==> config.mk <==
export PLATFORM = asap7
export DESIGN_NAME = status_light_ctrl_flat
export DESIGN_NICKNAME = d
export VERILOG_FILES = /design/src/rtl/status_light_ctrl_if.sv /design/src/rtl/status_light_ctrl.sv /design/src/flat_wrapper.sv
export SDC_FILE = /design/constraint.sdc
export NUM_CORES = 1
export LEC_CHECK = 0
export ABC_AREA = 0
export BUFFER_PORTS_ARGS = -buffer_cell BUFx3_ASAP7_75t_R
export CORE_AREA = 1.5 1.5 5.6 5.8
export CORNER = BC
export CTS_CLUSTER_SIZE = 10
export DETAILED_ROUTE_END_ITERATION = 12
export DIE_AREA = 0 0 7.1 7.3
export PLACE_DENSITY = 0.65
export SLEW_MARGIN = 30
export SYNTH_ARGS = -nofsm -noshare
export SYNTH_HDL_FRONTEND = slang
export SYNTH_SLANG_ARGS = --single-unit
==> constraint.sdc <==
# times in ps, capacitances in fF
create_clock -name CLK -period 196 [get_ports CLK]
set_input_delay 29.4 -clock CLK [delete_from_list [all_inputs] [get_ports CLK]]
set_output_delay 29.4 -clock CLK [all_outputs]
set_load 2 [all_outputs]
==> src/rtl/status_light_ctrl_if.sv <==
// Status-light controller bus: machine mode inputs toward the controller,
// and the registered light code and alarm flag back to the panel side.
interface status_light_ctrl_if #(
  parameter int WIDTH = 4
);
  logic             EN_work;
  logic             EN_set;
  logic             SET;
  logic             allFull;
  logic             ACK;
  logic [WIDTH-1:0] light;
  logic             alarm;

  // Mode/control logic side: drives the mode inputs, observes the lights
  modport master (
    output EN_work, EN_set, SET, allFull, ACK,
    input  light, alarm
  );

  // Controller side
  modport slave (
    input  EN_work, EN_set, SET, allFull, ACK,
    output light, alarm
  );
endinterface

==> src/rtl/status_light_ctrl.sv <==
// status_light_ctrl: two-stage status-light encoder for the bottle filler.
// Stage 1 registers the mode inputs; stage 2 runs the mode FSM, the latched
// full-bottle alarm (acknowledge / re-arm) and drives the registered light
// code and alarm flag.
// Build option: define LIGHT_BLINK_EN to make the ALARM light blink with a
// BLINK_DIV-cycle half-period; without it ALARM shows a steady 0110.
module status_light_ctrl #(
  parameter int WIDTH     = 4,
  parameter int BLINK_DIV = 4
) (
  input  logic                CLK,
  input  logic                RST,
  status_light_ctrl_if.slave  bus
);

  // Reject unusable configurations at elaboration time.
  if (WIDTH < 4 || BLINK_DIV < 2) begin : g_param_check
    $error("status_light_ctrl: WIDTH must be >= 4 and BLINK_DIV >= 2");
  end

  typedef enum logic [2:0] {
    ST_IDLE  = 3'd0,
    ST_SETUP = 3'd1,
    ST_WORK  = 3'd2,
    ST_FAULT = 3'd3,
    ST_ALARM = 3'd4
  } state_t;

  logic s_work_q, s_set_q, s_sel_q, s_full_q, s_ack_q;

  state_t           state_q, state_d;
  logic             armed_q, armed_d;
  logic [WIDTH-1:0] light_q, light_d;
  logic             alarm_q, alarm_d;
  logic             on_phase;

  // Stage 1: sample the raw mode inputs every edge
  always_ff @(posedge CLK) begin
    if (RST) begin
      s_work_q <= 1'b0;
      s_set_q  <= 1'b0;
      s_sel_q  <= 1'b0;
      s_full_q <= 1'b0;
      s_ack_q  <= 1'b0;
    end else begin
      s_work_q <= bus.EN_work;
      s_set_q  <= bus.EN_set;
      s_sel_q  <= bus.SET;
      s_full_q <= bus.allFull;
      s_ack_q  <= bus.ACK;
    end
  end

  // Stage 2 next state: mode decode with FAULT on top, alarm latch inside WORK
  always_comb begin
    state_d = state_q;
    if (s_work_q && s_set_q) begin
      state_d = ST_FAULT;
    end else if (!s_work_q && s_set_q) begin
      state_d = ST_SETUP;
    end else if (!s_work_q && !s_set_q) begin
      state_d = ST_IDLE;
    end else if (state_q == ST_ALARM) begin
      state_d = s_ack_q ? ST_WORK : ST_ALARM;
    end else if (state_q == ST_WORK && s_full_q && armed_q && !s_ack_q) begin
      state_d = ST_ALARM;
    end else begin
      state_d = ST_WORK;
    end
  end

  // Re-arm whenever the bottles are not full; an acknowledged exit disarms so
  // a still-full line cannot retrigger the alarm immediately.
  always_comb begin
    armed_d = armed_q;
    if (!s_full_q) begin
      armed_d = 1'b1;
    end else if (state_q == ST_ALARM && state_d == ST_WORK) begin
      armed_d = 1'b0;
    end
  end

`ifdef LIGHT_BLINK_EN
  localparam int CW = $clog2(BLINK_DIV);
  localparam logic [CW-1:0] CNT_LAST = CW'(BLINK_DIV - 1);

  logic [CW-1:0] cnt_q, cnt_d;
  logic          phase_q, phase_d;

  // Blink timing: count only while staying in ALARM; entry restarts on-phase
  always_comb begin
    cnt_d   = '0;
    phase_d = 1'b1;
    if (state_q == ST_ALARM && state_d == ST_ALARM) begin
      if (cnt_q == CNT_LAST) begin
        cnt_d   = '0;
        phase_d = ~phase_q;
      end else begin
        cnt_d   = cnt_q + CW'(1);
        phase_d = phase_q;
      end
    end
  end

  // Blink counter and phase registers
  always_ff @(posedge CLK) begin
    if (RST) begin
      cnt_q   <= '0;
      phase_q <= 1'b1;
    end else begin
      cnt_q   <= cnt_d;
      phase_q <= phase_d;
    end
  end

  assign on_phase = phase_d;
`else
  assign on_phase = 1'b1;
`endif

  // Output decode from the state being entered so light tracks state exactly
  always_comb begin
    light_d = '0;
    alarm_d = 1'b0;
    case (state_d)
      ST_IDLE:  light_d[3:0] = s_sel_q ? 4'b0010 : 4'b0001;
      ST_SETUP: light_d[3:0] = 4'b0011;
      ST_WORK:  light_d[3:0] = s_sel_q ? 4'b0101 : 4'b0100;
      ST_FAULT: light_d[3:0] = 4'b0000;
      ST_ALARM: begin
        light_d[3:0] = on_phase ? 4'b0110 : 4'b0000;
        alarm_d      = 1'b1;
      end
      default:  light_d = '0;
    endcase
  end

  // Stage 2 registers: FSM state, armed flag and registered outputs
  always_ff @(posedge CLK) begin
    if (RST) begin
      state_q <= ST_IDLE;
      armed_q <= 1'b1;
      light_q <= '0;
      alarm_q <= 1'b0;
    end else begin
      state_q <= state_d;
      armed_q <= armed_d;
      light_q <= light_d;
      alarm_q <= alarm_d;
    end
  end

  assign bus.light = light_q;
  assign bus.alarm = alarm_q;

endmodule

==> src/flat_wrapper.sv <==
// flat-port wrapper written by rule: the top's interface ports become plain ports
module status_light_ctrl_flat 
#(
  parameter int WIDTH     = 4,
  parameter int BLINK_DIV = 4
)
  (CLK, RST, bus_EN_work, bus_EN_set, bus_SET, bus_allFull, bus_ACK, bus_light, bus_alarm);
  status_light_ctrl_if #(.WIDTH(WIDTH)) bus_i ();
  input  logic CLK;
  input  logic RST;
  input wire logic [$bits(bus_i.EN_work)-1:0] bus_EN_work;
  input wire logic [$bits(bus_i.EN_set)-1:0] bus_EN_set;
  input wire logic [$bits(bus_i.SET)-1:0] bus_SET;
  input wire logic [$bits(bus_i.allFull)-1:0] bus_allFull;
  input wire logic [$bits(bus_i.ACK)-1:0] bus_ACK;
  output wire logic [$bits(bus_i.light)-1:0] bus_light;
  output wire logic [$bits(bus_i.alarm)-1:0] bus_alarm;
  assign bus_i.EN_work = bus_EN_work;
  assign bus_i.EN_set = bus_EN_set;
  assign bus_i.SET = bus_SET;
  assign bus_i.allFull = bus_allFull;
  assign bus_i.ACK = bus_ACK;
  assign bus_light = bus_i.light;
  assign bus_alarm = bus_i.alarm;
  status_light_ctrl #(.WIDTH(WIDTH), .BLINK_DIV(BLINK_DIV)) u_core (.CLK(CLK), .RST(RST), .bus(bus_i));
endmodule
## Word-level counts from Yosys, hierarchy flattened

Index checks and enable logic that the tools add are counted.

| operators by class | value |
|---|---|
| muxes and demuxes | 10 |
| reduce and logical (&&, ||, !) cells | 12 |
| equal/unequal tests | 5 |
| bitwise gates (word level) | 1 |

Operators with widths:

| kind | count |
|---|---|
| two-way mux 3 bit | 6 |
| case mux 4 bit (4 select lines) | 1 |
| logical AND 1 bit | 7 |
| equality test 3 x 2 -> 1 bit, second input constant | 2 |
| equality test 3 bit, second input constant | 2 |
| equality test 3 x 1 -> 1 bit, second input constant | 1 |
| logical NOT 1 bit | 3 |
| logical NOT 3 bit | 1 |
| two-way mux 1 bit | 2 |
| two-way mux 2 bit | 1 |
| OR reduction 2 bit | 1 |
| NOT 1 bit | 1 |

| word-level totals | value |
|---|---|
| input bits | 7 |
| word-level logic and storage cells | 37 |
| output and inout port bits | 5 |
| register bits after elaboration | 14 |

## Depth between registers and ports, before layout

Gate-level depths: netlist of the first run.

| depth | value |
|---|---|
| word-level depth | 11 |
| gate-level depth with buffers | 4 |
| mapped depth without buffers | 4 |

## Worst setup path after synthesis of the first run

Ideal clock, no wire load.

| path | value |
|---|---|
| kind | flip-flop to flip-flop |
| start point | reg u_core.s_set_q |
| end point | reg u_core.armed_q |
| required time | 187.1 ps |
| cell stages (with the launch flop) | 5 |
| data arrival time | 124.7 ps |
| path buffers | 0 |
| slack | 62.4 ps |
| cell sequence | DFFHQNx1 > INVx3 > OR4x1 > OA21x2 > OR3x2 |

| on the way | value |
|---|---|
| word-level cells in the longest chain between the ends | 7 |
| elaborated cells between the ends (all ways) | 9 |
| classes of those cells | 1 x eq/ne; 3 x mux; 5 x reduce/logical |

Ends and longest elaborated chain:

| what | line | RTL |
|---|---|---|
| start: declaration | status_light_ctrl.sv:29 | `logic s_work_q, s_set_q, s_sel_q, s_full_q, s_ack_q;` |
| start signal: assignment | status_light_ctrl.sv:47 | `s_set_q <= bus.EN_set;` |
| logical NOT 1 bit | status_light_ctrl.sv:61 | `end else if (!s_work_q && !s_set_q) begin` |
| logical AND 1 bit | status_light_ctrl.sv:61 |  |
| two-way mux 3 bit | status_light_ctrl.sv:61 |  |
| two-way mux 3 bit | status_light_ctrl.sv:59 | `end else if (!s_work_q && s_set_q) begin` |
| two-way mux 3 bit * | status_light_ctrl.sv:57 | `if (s_work_q && s_set_q) begin` |
| equality test 3 x 2 -> 1 bit * | status_light_ctrl.sv:78 | `end else if (state_q == ST_ALARM && state_d == ST_WORK) begin` |
| logical AND 1 bit * | status_light_ctrl.sv:78 |  |
| end signal: assignment | status_light_ctrl.sv:147 | `armed_q <= armed_d;` |
| end: declaration | status_light_ctrl.sv:32 | `logic armed_q, armed_d;` |

Mark *: on every way between the ends. The rest lies on a longest branch, timed or not.
A chain may end at the register's enable or synchronous reset.

## Worst setup path in the final report of the first run

Ends and elaborated chain as after synthesis.

==> run_results.csv, run 1 <==
group,metric,value,unit
timing,slew_viol_final,0,
final_layout,diodes,0,
power,netSwitchingPower,0.0000423,W
detailed_routing,routed.top_layer,"M5",
global_route,grt_util_all_layers,2.76,%
timing,fin_setup_tns,0,ps
power,pwr-share-comb,9.9,%
global_route,first_global_vias,419,
timing,worst_pin_slew,45.2,ps
clock_tree,postCtsSetupBuffers,0,
worst_setup_path,r2r_cells,4,
power,leakagePower,5.11,nW
synthesis,syn_area,6.58,µm²
global_route,gr-total-overflow,0,
die,rows,15,
power,vdd_drop_max,3.76,mV
detailed_routing,drc,0,
die,initial_core_util,40.1,%
worst_setup_path,r2r_end,"u_core.armed_q$_SDFFE_PP1P_",
final_layout,syn_to_final_growth,30.6,%
detailed_routing,wl_m4,12,µm
die,die-area,51.8,µm²
timing,hold_viol,0,
final_layout,layout-drive-gt1-share,46.8,%
worst_setup_path,cp-start-kind,"flop",
die,fp.dieW,7.10,µm
placed_design,dp_hpwl,77.4,µm
clock_tree,clock_path_buffers,2,
final_layout,layout_common_cells,"DFFHQNx1, BUFx3, INVx1",
timing,rsz0062_at_grt,"no",
placed_design,io_buffers,10,
timing,slew_headroom,85.9,%
power,power_density,21100,nW/µm²
final_layout,final_common_cell,"DFFHQNx1",
worst_hold_path,hold_path.class,"in2reg",
detailed_routing,wire_per_inst,1.09,µm
worst_setup_path,crit_buf_inv,1,
clock_tree,clkLatencyLatePin,30,ps
power,total_power,0.000181,W
worst_setup_path,cp_top_family,"flip-flops",
synthesis,synth_area_leader_cell,"DFFHQNx1",
timing,fin_skew,1.93,ps
synthesis,synth_comb_area_leader,"simple AND/OR/NAND/NOR gates",
run_status,status,"complete, no violations",
worst_setup_path,worstSetupEndpointType,"flop",
detailed_routing,drt-total-wl,100,µm
synthesis,synth_nets,56,
detailed_routing,drt.antenna.violating_nets,0,
timing,setup_viol,0,
worst_hold_path,hp-start,"RST",
placed_design,gp_congestion,0.474,
detailed_routing,via_count,420,
worst_hold_path,min_path_cells,2,
worst_hold_path,min_to,"u_core.state_q[0]$_SDFF_PP0_",
clock_tree,cts_tree,"done",
synthesis,ys_seq_area_share,53.2,%
worst_setup_path,crit-reg2reg-launch,"u_core.s_set_q$_SDFF_PP0_",
worst_setup_path,reg2reg_slack,63,ps
synthesis,synth_compound_area_share,9.31,%
die,pin_count,12,
die,core,16.4,µm²
worst_setup_path,critPathRequiredTime,227,ps
synthesis,synth_fa_ha_area_share,0,%
clock_tree,clock_sinks,12,
synthesis,synth-warning-count,1,
detailed_routing,m2_length,33,µm
synthesis,ys_types,19,
worst_setup_path,max_stage_delay,56,ps
synthesis,postSynthAreaPerCell,0.134,µm²
global_route,grt_max_degree,8,
clock_tree,clk_pin_slew_worst_paths,17,ps
die,dieHeight,7.30,µm
synthesis,synth_area_leaders,"DFFHQNx1, AND2x2, NAND2x1",
clock_tree,cts_root_buf,"BUFx2",
timing,fin_ws,63.0,ps
worst_setup_path,cp_max_fo,5,
final_layout,fin_nets,70,
detailed_routing,initialDrtViolationCount,6,
power,clkPwrFrac,35.6,%
worst_setup_path,cp_cell_sequence,"INVx3 -> OR4x1 -> OA21x2 -> OR3x2",
detailed_routing,vias_per_cell,4.57,
detailed_routing,drtPass1Iterations,2,
synthesis,synth_xor_area_share,0,%
timing,period_share,67.8,%
synthesis,synth_seq_cells,12,
global_route,grt_pass1_wl,165,µm
run,max_cap_violations,0,
clock_tree,cts_hold_buffers,0,
power,p_int,0.000139,W
power,switching_share,23.3,%
synthesis,synth_top_area_share,53.2,%
clock_tree,cts_buffers,3,
synthesis,netlist_instances,49,
timing,final.min_clock_period,133,ps
worst_setup_path,crit_arrival,164,ps
clock_tree,htreeDepth,1,
final_layout,utilization,52.4,%
clock_tree,post_cts_resized,0,
synthesis,synth-simple-area-share,28.6,%
placed_design,place_ws,59.7,ps
worst_setup_path,crit_slowest_cell,"DFFHQNx1",
worst_setup_path,path_class,"reg2reg",
timing,max_freq,7520,MHz
detailed_routing,routed-wl-m3,48,µm
power,pwr-share-seq,54.6,%
==> through the flow <==
| step | hold slack (ps) | std cells | area (µm²) |
|---|---|---|---|
| 5_1_grt | 5.73 | 92 | 8.59 |
| 2_1_floorplan | 24.6 | 49 | 6.58 |
| 3_3_place_gp | 40.1 | 88 | 8.25 |
| 3_5_place_dp | 40.4 | 88 | 8.25 |
| 6_report | 6.70 | 92 | 8.59 |
| 4_1_cts | 6.16 | 92 | 8.59 |
==> logic make-up (layout without fill, tap and decap cells) <==
| logic type | Yosys count | in the layout |
|---|---|---|
| compound gates | 6 | 6 |
| buf+inv | 10 | 23 |
| flops | 12 | 12 |
| other cells | 1 | 1 |
| simple gates | 20 | 20 |
==> power groups by stage <==
stage	clock network, W	logic, W	registers, W
after floorplan	0	0.0000114	0.000102
after global placement	0	0.0000178	0.000102
after detailed placement	0	0.0000179	0.000102
after CTS	0.0000651	0.0000181	0.0000990
after global routing	0.0000679	0.0000188	0.0000991
final	0.0000645	0.0000179	0.0000990
==> cell type report <==
cell class,count,area (µm²)
sequential,12,3.50
multi-input combinational,26,2.49
fill,84,7.81
clock buffer,4,0.335
tie,1,0.0437
inverter,9,0.467
tap,30,0.875
timing repair buffer,10,0.875
==> cells in the mapped netlist <==
cell / instances
AND2x4: 1
OR2x2: 1
DFFHQNx1: 12
NAND2x1: 4
INVx1: 6
TIELOx1: 1
OR4x1: 2
NOR2x1: 2
AO32x1: 1
AND3x1: 3
INVx2: 1
OR3x2: 1
INVx3: 2
OA211x2: 1
AO21x1: 2
BUFx2: 1
AND2x2: 5
AND4x2: 1
OA21x2: 2
==> metal layers <==
layer  vias up  global-route usage [%]
M1         179                       -
M2         206                    3.72
M3          25                    5.55
M4          10                    2.11
M5           0                    2.37
M6           0                       0
M7           -                       0
==> how the worst max path moves through the flow <==
stage | slack [ps] | cells after the start | endpoint | from
floorplan | 62 | 4 | u_core.armed_q$_SDFFE_PP1P_ | u_core.s_set_q$_SDFF_PP0_
global placement | 61 | 4 | u_core.armed_q$_SDFFE_PP1P_ | u_core.s_set_q$_SDFF_PP0_
detailed placement | 60 | 4 | u_core.armed_q$_SDFFE_PP1P_ | u_core.s_set_q$_SDFF_PP0_
CTS | 63 | 4 | u_core.armed_q$_SDFFE_PP1P_ | u_core.s_set_q$_SDFF_PP0_
global route | 60 | 4 | u_core.armed_q$_SDFFE_PP1P_ | u_core.s_set_q$_SDFF_PP0_
finish | 63 | 4 | u_core.armed_q$_SDFFE_PP1P_ | u_core.s_set_q$_SDFF_PP0_
==> sequential cells by signal, indices dropped and copies added (netlist names) <==
name,flops
u_core.bus.light,3
u_core.state_q,2
u_core.armed_q,1
u_core.bus.alarm,1
u_core.s_ack_q,1
u_core.s_full_q,1
u_core.s_sel_q,1
u_core.s_set_q,1
u_core.s_work_q,1
Power figures use the tool's default switching activity.
==> run 2, diff against run 1 <==
- PLACE_DENSITY: 0.65 -> 0.67
- clock period: 196 -> 120 ps (I/O delays scaled with it)
==> run 2 against run 1 <==
Die area unchanged; register-to-register slack worse by 71 ps; clock power up 61%; sequential share of layout area down 5.2 points; largest power group unchanged; clock-buffer cell count unchanged; final area up 15%; utilization up 7.9 points; worst setup slack worse by 76 ps; cell count up 14%; combinational power up 120%; the flow now finishes with violations (setup timing); largest cell class unchanged; critical path depth unchanged.
==> run_results.csv, run 2 (synthesized netlist as in run 1, its figures left out) <==
group,metric,value,unit
worst_setup_path,crit_path_frequent_cell,"BUFx6f",
global_route,gr-total-overflow,0,
timing,slew_viol_final,0,
timing,max_freq,7530,MHz
worst_setup_path,cp_cell_sequence,"INVx3 -> BUFx6f -> BUFx6f -> BUFx6f",
detailed_routing,wl_m4,9,µm
run_status,violations,"setup timing",
worst_setup_path,crit_slowest_cell,"DFFHQNx1",
detailed_routing,wire_per_inst,0.914,µm
final_layout,fin_nets,83,
placed_design,dp_hpwl,78.7,µm
final_layout,final_common_cell,"BUFx3",
timing,period_share,111,%
power,total_power,0.000304,W
power,leakagePower,6.50,nW
clock_tree,cts_tree,"done",
timing,fin_ws,-12.9,ps
final_layout,largest_reg_flops,3,
worst_setup_path,path_class,"reg2out",
clock_tree,clk_pin_slew_worst_paths,17,ps
global_route,first_global_vias,465,
final_layout,layout_common_cells,"BUFx3, DFFHQNx1, BUFx2",
timing,final.min_clock_period,133,ps
clock_tree,cts_root_buf,"BUFx2",
die,initial_core_util,40.1,%
detailed_routing,routed.top_layer,"M5",
die,dieHeight,7.30,µm
die,core,16.4,µm²
worst_hold_path,hold_path.class,"in2reg",
timing,setup_viol,6,
worst_setup_path,crit_arrival,115,ps
detailed_routing,m2_length,34,µm
worst_setup_path,worstSetupEndpointType,"primary output",
placed_design,gp_congestion,0.471,
timing,slew_headroom,91.5,%
clock_tree,clock_path_buffers,2,
clock_tree,htreeDepth,1,
die,die-area,51.8,µm²
die,rows,15,
worst_setup_path,max_stage_delay,43,ps
worst_setup_path,cp-start-kind,"flop",
final_layout,syn_to_final_growth,50.3,%
run_status,status,"finished, violations left",
detailed_routing,routed-wl-m3,48,µm
global_route,grt_pass1_wl,189,µm
detailed_routing,drc,0,
detailed_routing,drt.antenna.violating_nets,0,
global_route,grt_max_degree,8,
clock_tree,cts_buffers,3,
global_route,grt_util_all_layers,3.00,%
final_layout,layout-drive-gt1-share,58.7,%
detailed_routing,drt-total-wl,96,µm
placed_design,place_area,8.79,µm²
detailed_routing,initialDrtViolationCount,13,
placed_design,io_buffers,10,
power,vdd_drop_max,6.29,mV
worst_setup_path,critPathRequiredTime,102,ps
final_layout,final_area,9.89,µm²
timing,rsz0062_at_grt,"yes",
final_layout,diodes,0,
timing,hold_viol,0,
run,max_cap_violations,0,
detailed_routing,drtPass1Iterations,2,
detailed_routing,vias_per_cell,4.26,
clock_tree,clkLatencyLatePin,30,ps
die,fp.dieW,7.10,µm
power,power_density,30700,nW/µm²
die,pin_count,12,
worst_setup_path,cp_max_fo,2,
detailed_routing,via_count,447,
timing,worst_pin_slew,27.2,ps
clock_tree,clock_sinks,12,
timing,fin_skew,1.96,ps
run 2: cell count changes in the layout (fill, tap and decap cells not counted):
cell	previous run	this run
NAND2x1	4	3
BUFx3	10	14
BUFx6f	0	3
BUFx2	3	9
DFFHQNx1	12	11
NAND2x2	0	1
DFFHQNx2	0	1
run 2: worst paths after layout:
check	cells after the start	slack [ps]	start	end
max	4	-13	u_core.bus.alarm$_SDFF_PP0_	bus_alarm
min	3	7	RST	u_core.state_q[0]$_SDFF_PP0_
max reg2reg	3	-8	u_core.state_q[1]$_SDFF_PP0_	u_core.bus.alarm$_SDFF_PP0_
min reg2reg	1	48	u_core.s_work_q$_SDFF_PP0_	u_core.bus.light[1]$_SDFF_PP0_
run 2: metal layers:
layer / GRT usage (%) / vias to the layer above
M7: 0 / -
M6: 0 / 0
M5: 2.21 / 0
M4: 1.70 / 7
M3: 5.74 / 20
M2: 5.21 / 215
M1: - / 205
run 2: report_power, final:
group	internal [W]	total (W)	switching [W]	leakage, nW
combinational	0.0000242	0.0000385	0.0000143	4.35
clock	0.0000536	0.000104	0.0000506	0.217
sequential	0.000156	0.000161	0.00000477	1.93
total	0.000234	0.000304	0.0000697	6.50
run 2: repair_timing:
item | 4_1_cts | 5_1_grt
endpoints found under the hold margin | 6 | 0
resized for setup | 4 | 0
hold buffers | 6 | 0
setup endpoints to repair | 4 | 6
setup buffers | 1 | 0
pin swaps | 2 | 0
run 2: cell type report:
| class | instances | area, µm² |
|---|---|---|
| Multi-Input combinational cell | 26 | 2.55 |
| Inverter | 9 | 0.467 |
| Clock buffer | 4 | 0.335 |
| Fill cell | 83 | 6.52 |
| Timing Repair Buffer | 23 | 2.10 |
| Tap cell | 30 | 0.875 |
| Sequential cell | 12 | 3.51 |
| Tie cell | 1 | 0.0437 |
run 2: through the flow:
stage               setup TNS, ps  hold WS (ps)  util [%]  instances  worst slack, ps
finish                      -33.7          6.53      60.3        105            -12.9
global route                -55.6          5.74      60.3        105            -17.5
CTS                         -35.1          5.96      60.3        105            -13.7
detailed placement          -24.5          29.0      53.6         94            -8.14
global placement            -22.3          28.5      53.6         94            -8.42
floorplan                   -16.4          13.2         -         49            -7.22
run 2: critical path: cells and delay by family (launching register included):
family,cells,cell delay [ps]
buf+inv,4,42
flops,1,43
==> run 3, diff against run 2 <==
- PLACE_DENSITY: 0.67 -> 0.69
==> run 3 against run 2 <==
First-iteration DRC count grew 54%; the flow still finishes with violations (setup timing); critical endpoint is now u_core.state_q[1]$_SDFF_PP0_; sequential power about the same; final area down 1.6%; critical path type is now reg2reg; sequential share of layout area increased by 0.59 points; global-route usage is 0.058 points higher; largest power group unchanged.
==> run_results.csv, run 3 (synthesized netlist as in run 1, its figures left out) <==
group,metric,value,unit
detailed_routing,via_count,459,
clock_tree,htreeDepth,1,
run,max_cap_violations,0,
worst_setup_path,cp_cell_sequence,"INVx3 -> OR4x1 -> BUFx3 -> AO21x1 -> OA21x2",
timing,worst_pin_slew,27.7,ps
placed_design,io_buffers,10,
detailed_routing,initialDrtViolationCount,20,
run_status,status,"finished, violations left",
timing,fin_setup_tns,-13.3,ps
detailed_routing,drt-total-wl,108,µm
detailed_routing,drc,0,
timing,period_share,104,%
worst_hold_path,min_path_cells,3,
worst_setup_path,crit_buf_inv,2,
final_layout,layout-drive-gt1-share,57.3,%
worst_setup_path,worstSetupEndpointType,"flop",
worst_setup_path,crit_cells,5,
die,pin_count,12,
worst_hold_path,hp-start,"RST",
clock_tree,cts_tree,"done",
worst_setup_path,r2r_cells,5,
power,vdd_drop_max,6.97,mV
die,core,16.4,µm²
timing,slew_viol_final,0,
power,total_power,0.000294,W
clock_tree,clk_pin_slew_worst_paths,17,ps
detailed_routing,wire_per_inst,1.03,µm
die,initial_core_util,40.1,%
global_route,grt_max_degree,8,
die,fp.dieW,7.10,µm
final_layout,final_common_cell,"BUFx3",
die,dieHeight,7.30,µm
worst_setup_path,cp_top_family,"flip-flops",
placed_design,dp_hpwl,78.6,µm
global_route,first_global_vias,472,
worst_setup_path,critPathRequiredTime,149,ps
timing,final.min_clock_period,125,ps
clock_tree,clkLatencyLatePin,31,ps
worst_setup_path,crit_slowest_cell,"DFFHQNx1",
worst_setup_path,max_stage_delay,42,ps
timing,setup_viol,5,
final_layout,largest_reg_flops,3,
global_route,gr-total-overflow,0,
final_layout,fin_nets,83,
clock_tree,clock_path_buffers,2,
worst_setup_path,reg2reg_slack,-5,ps
clock_tree,cts_buffers,3,
timing,rsz0062_at_grt,"yes",
timing,hold_viol,0,
detailed_routing,drtPass1Iterations,2,
clock_tree,cts_root_buf,"BUFx2",
worst_setup_path,cp_max_fo,2,
global_route,grt_pass1_wl,187,µm
clock_tree,clock_sinks,12,
worst_setup_path,path_class,"reg2reg",
power,power_density,30300,nW/µm²
worst_setup_path,crit_arrival,154,ps
worst_hold_path,hold_path.class,"in2reg",
global_route,grt_util_all_layers,3.06,%
final_layout,fillerInstances,88,
timing,fin_skew,2.55,ps
die,rows,15,
worst_setup_path,crit-reg2reg-launch,"u_core.bus.alarm$_SDFF_PP0_",
run_status,violations,"setup timing",
final_layout,syn_to_final_growth,47.9,%
detailed_routing,vias_per_cell,4.37,
power,leakagePower,6.26,nW
final_layout,diodes,0,
timing,fin_ws,-4.82,ps
timing,slew_headroom,91.3,%
final_layout,layout_common_cells,"BUFx3, DFFHQNx1, BUFx2",
placed_design,gp_congestion,0.470,
worst_setup_path,startpoint,"u_core.bus.alarm$_SDFF_PP0_",
die,die-area,51.8,µm²
worst_setup_path,cp-start-kind,"flop",
detailed_routing,drt.antenna.violating_nets,0,
final_layout,utilization,59.3,%
timing,max_freq,8010,MHz
run 3: per-layer routing:
metal  routed length, µm  GRT usage, %  part of all wire (%)
M7                     0             0                     0
M6                     0             0                     0
M5                     6          2.46                   5.6
M4                    11          1.95                    10
M3                    51          5.61                    47
M2                    38          5.21                    35
run 3: timing repair:
item / CTS / global route
gates resized for setup: 3 / 0
setup buffers: 0 / 2
hold buffers: 6 / 0
endpoints found under the hold margin: 6 / 0
pin swaps: 2 / 4
setup endpoints to repair: 5 / 5
run 3: power by group:
| group | total (W) | leakage (nW) | switching [W] | internal, W |
|---|---|---|---|---|
| logic | 0.0000399 | 4.15 | 0.0000147 | 0.0000251 |
| registers | 0.000161 | 1.93 | 0.00000463 | 0.000156 |
| clock network | 0.0000937 | 0.174 | 0.0000495 | 0.0000442 |
run 3: worst paths after layout:
| path | to |
|---|---|
| worst max-delay path | u_core.state_q[1]$_SDFF_PP0_ |
| worst min-delay path | u_core.state_q[0]$_SDFF_PP0_ |
| worst max register to register | u_core.state_q[1]$_SDFF_PP0_ |
| worst min register to register | u_core.armed_q$_SDFFE_PP1P_ |
run 3: layout make-up:
cell class              count  area (µm²)  area share, %
tie cells                   1      0.0437          0.450
repair buffers             23        2.04           21.0
multi-input cells          26        2.49           25.6
clock buffers               4       0.292           3.00
well taps                  30       0.875           9.00
inverters                   9       0.467           4.80
flip-flops and latches     12        3.51           36.1
run 3: metrics by stage:
step	setup WS, ps	std cells	hold slack, ps	area [µm²]
after floorplan	-7.22	49	13.2	6.59
after global placement	-7.55	93	28.5	8.70
after detailed placement	-7.52	93	28.6	8.70
after CTS	-3.85	103	5.02	9.55
after global routing	-7.79	105	5.12	9.72
final	-4.82	105	5.57	9.72
run 3: worst register-to-register path, delay by kind of cell, from the launching register on:
kind            cells  stage delay, ps
flops               1              42
compound gates      2              30
simple gates        1              29
buf+inv             2              23
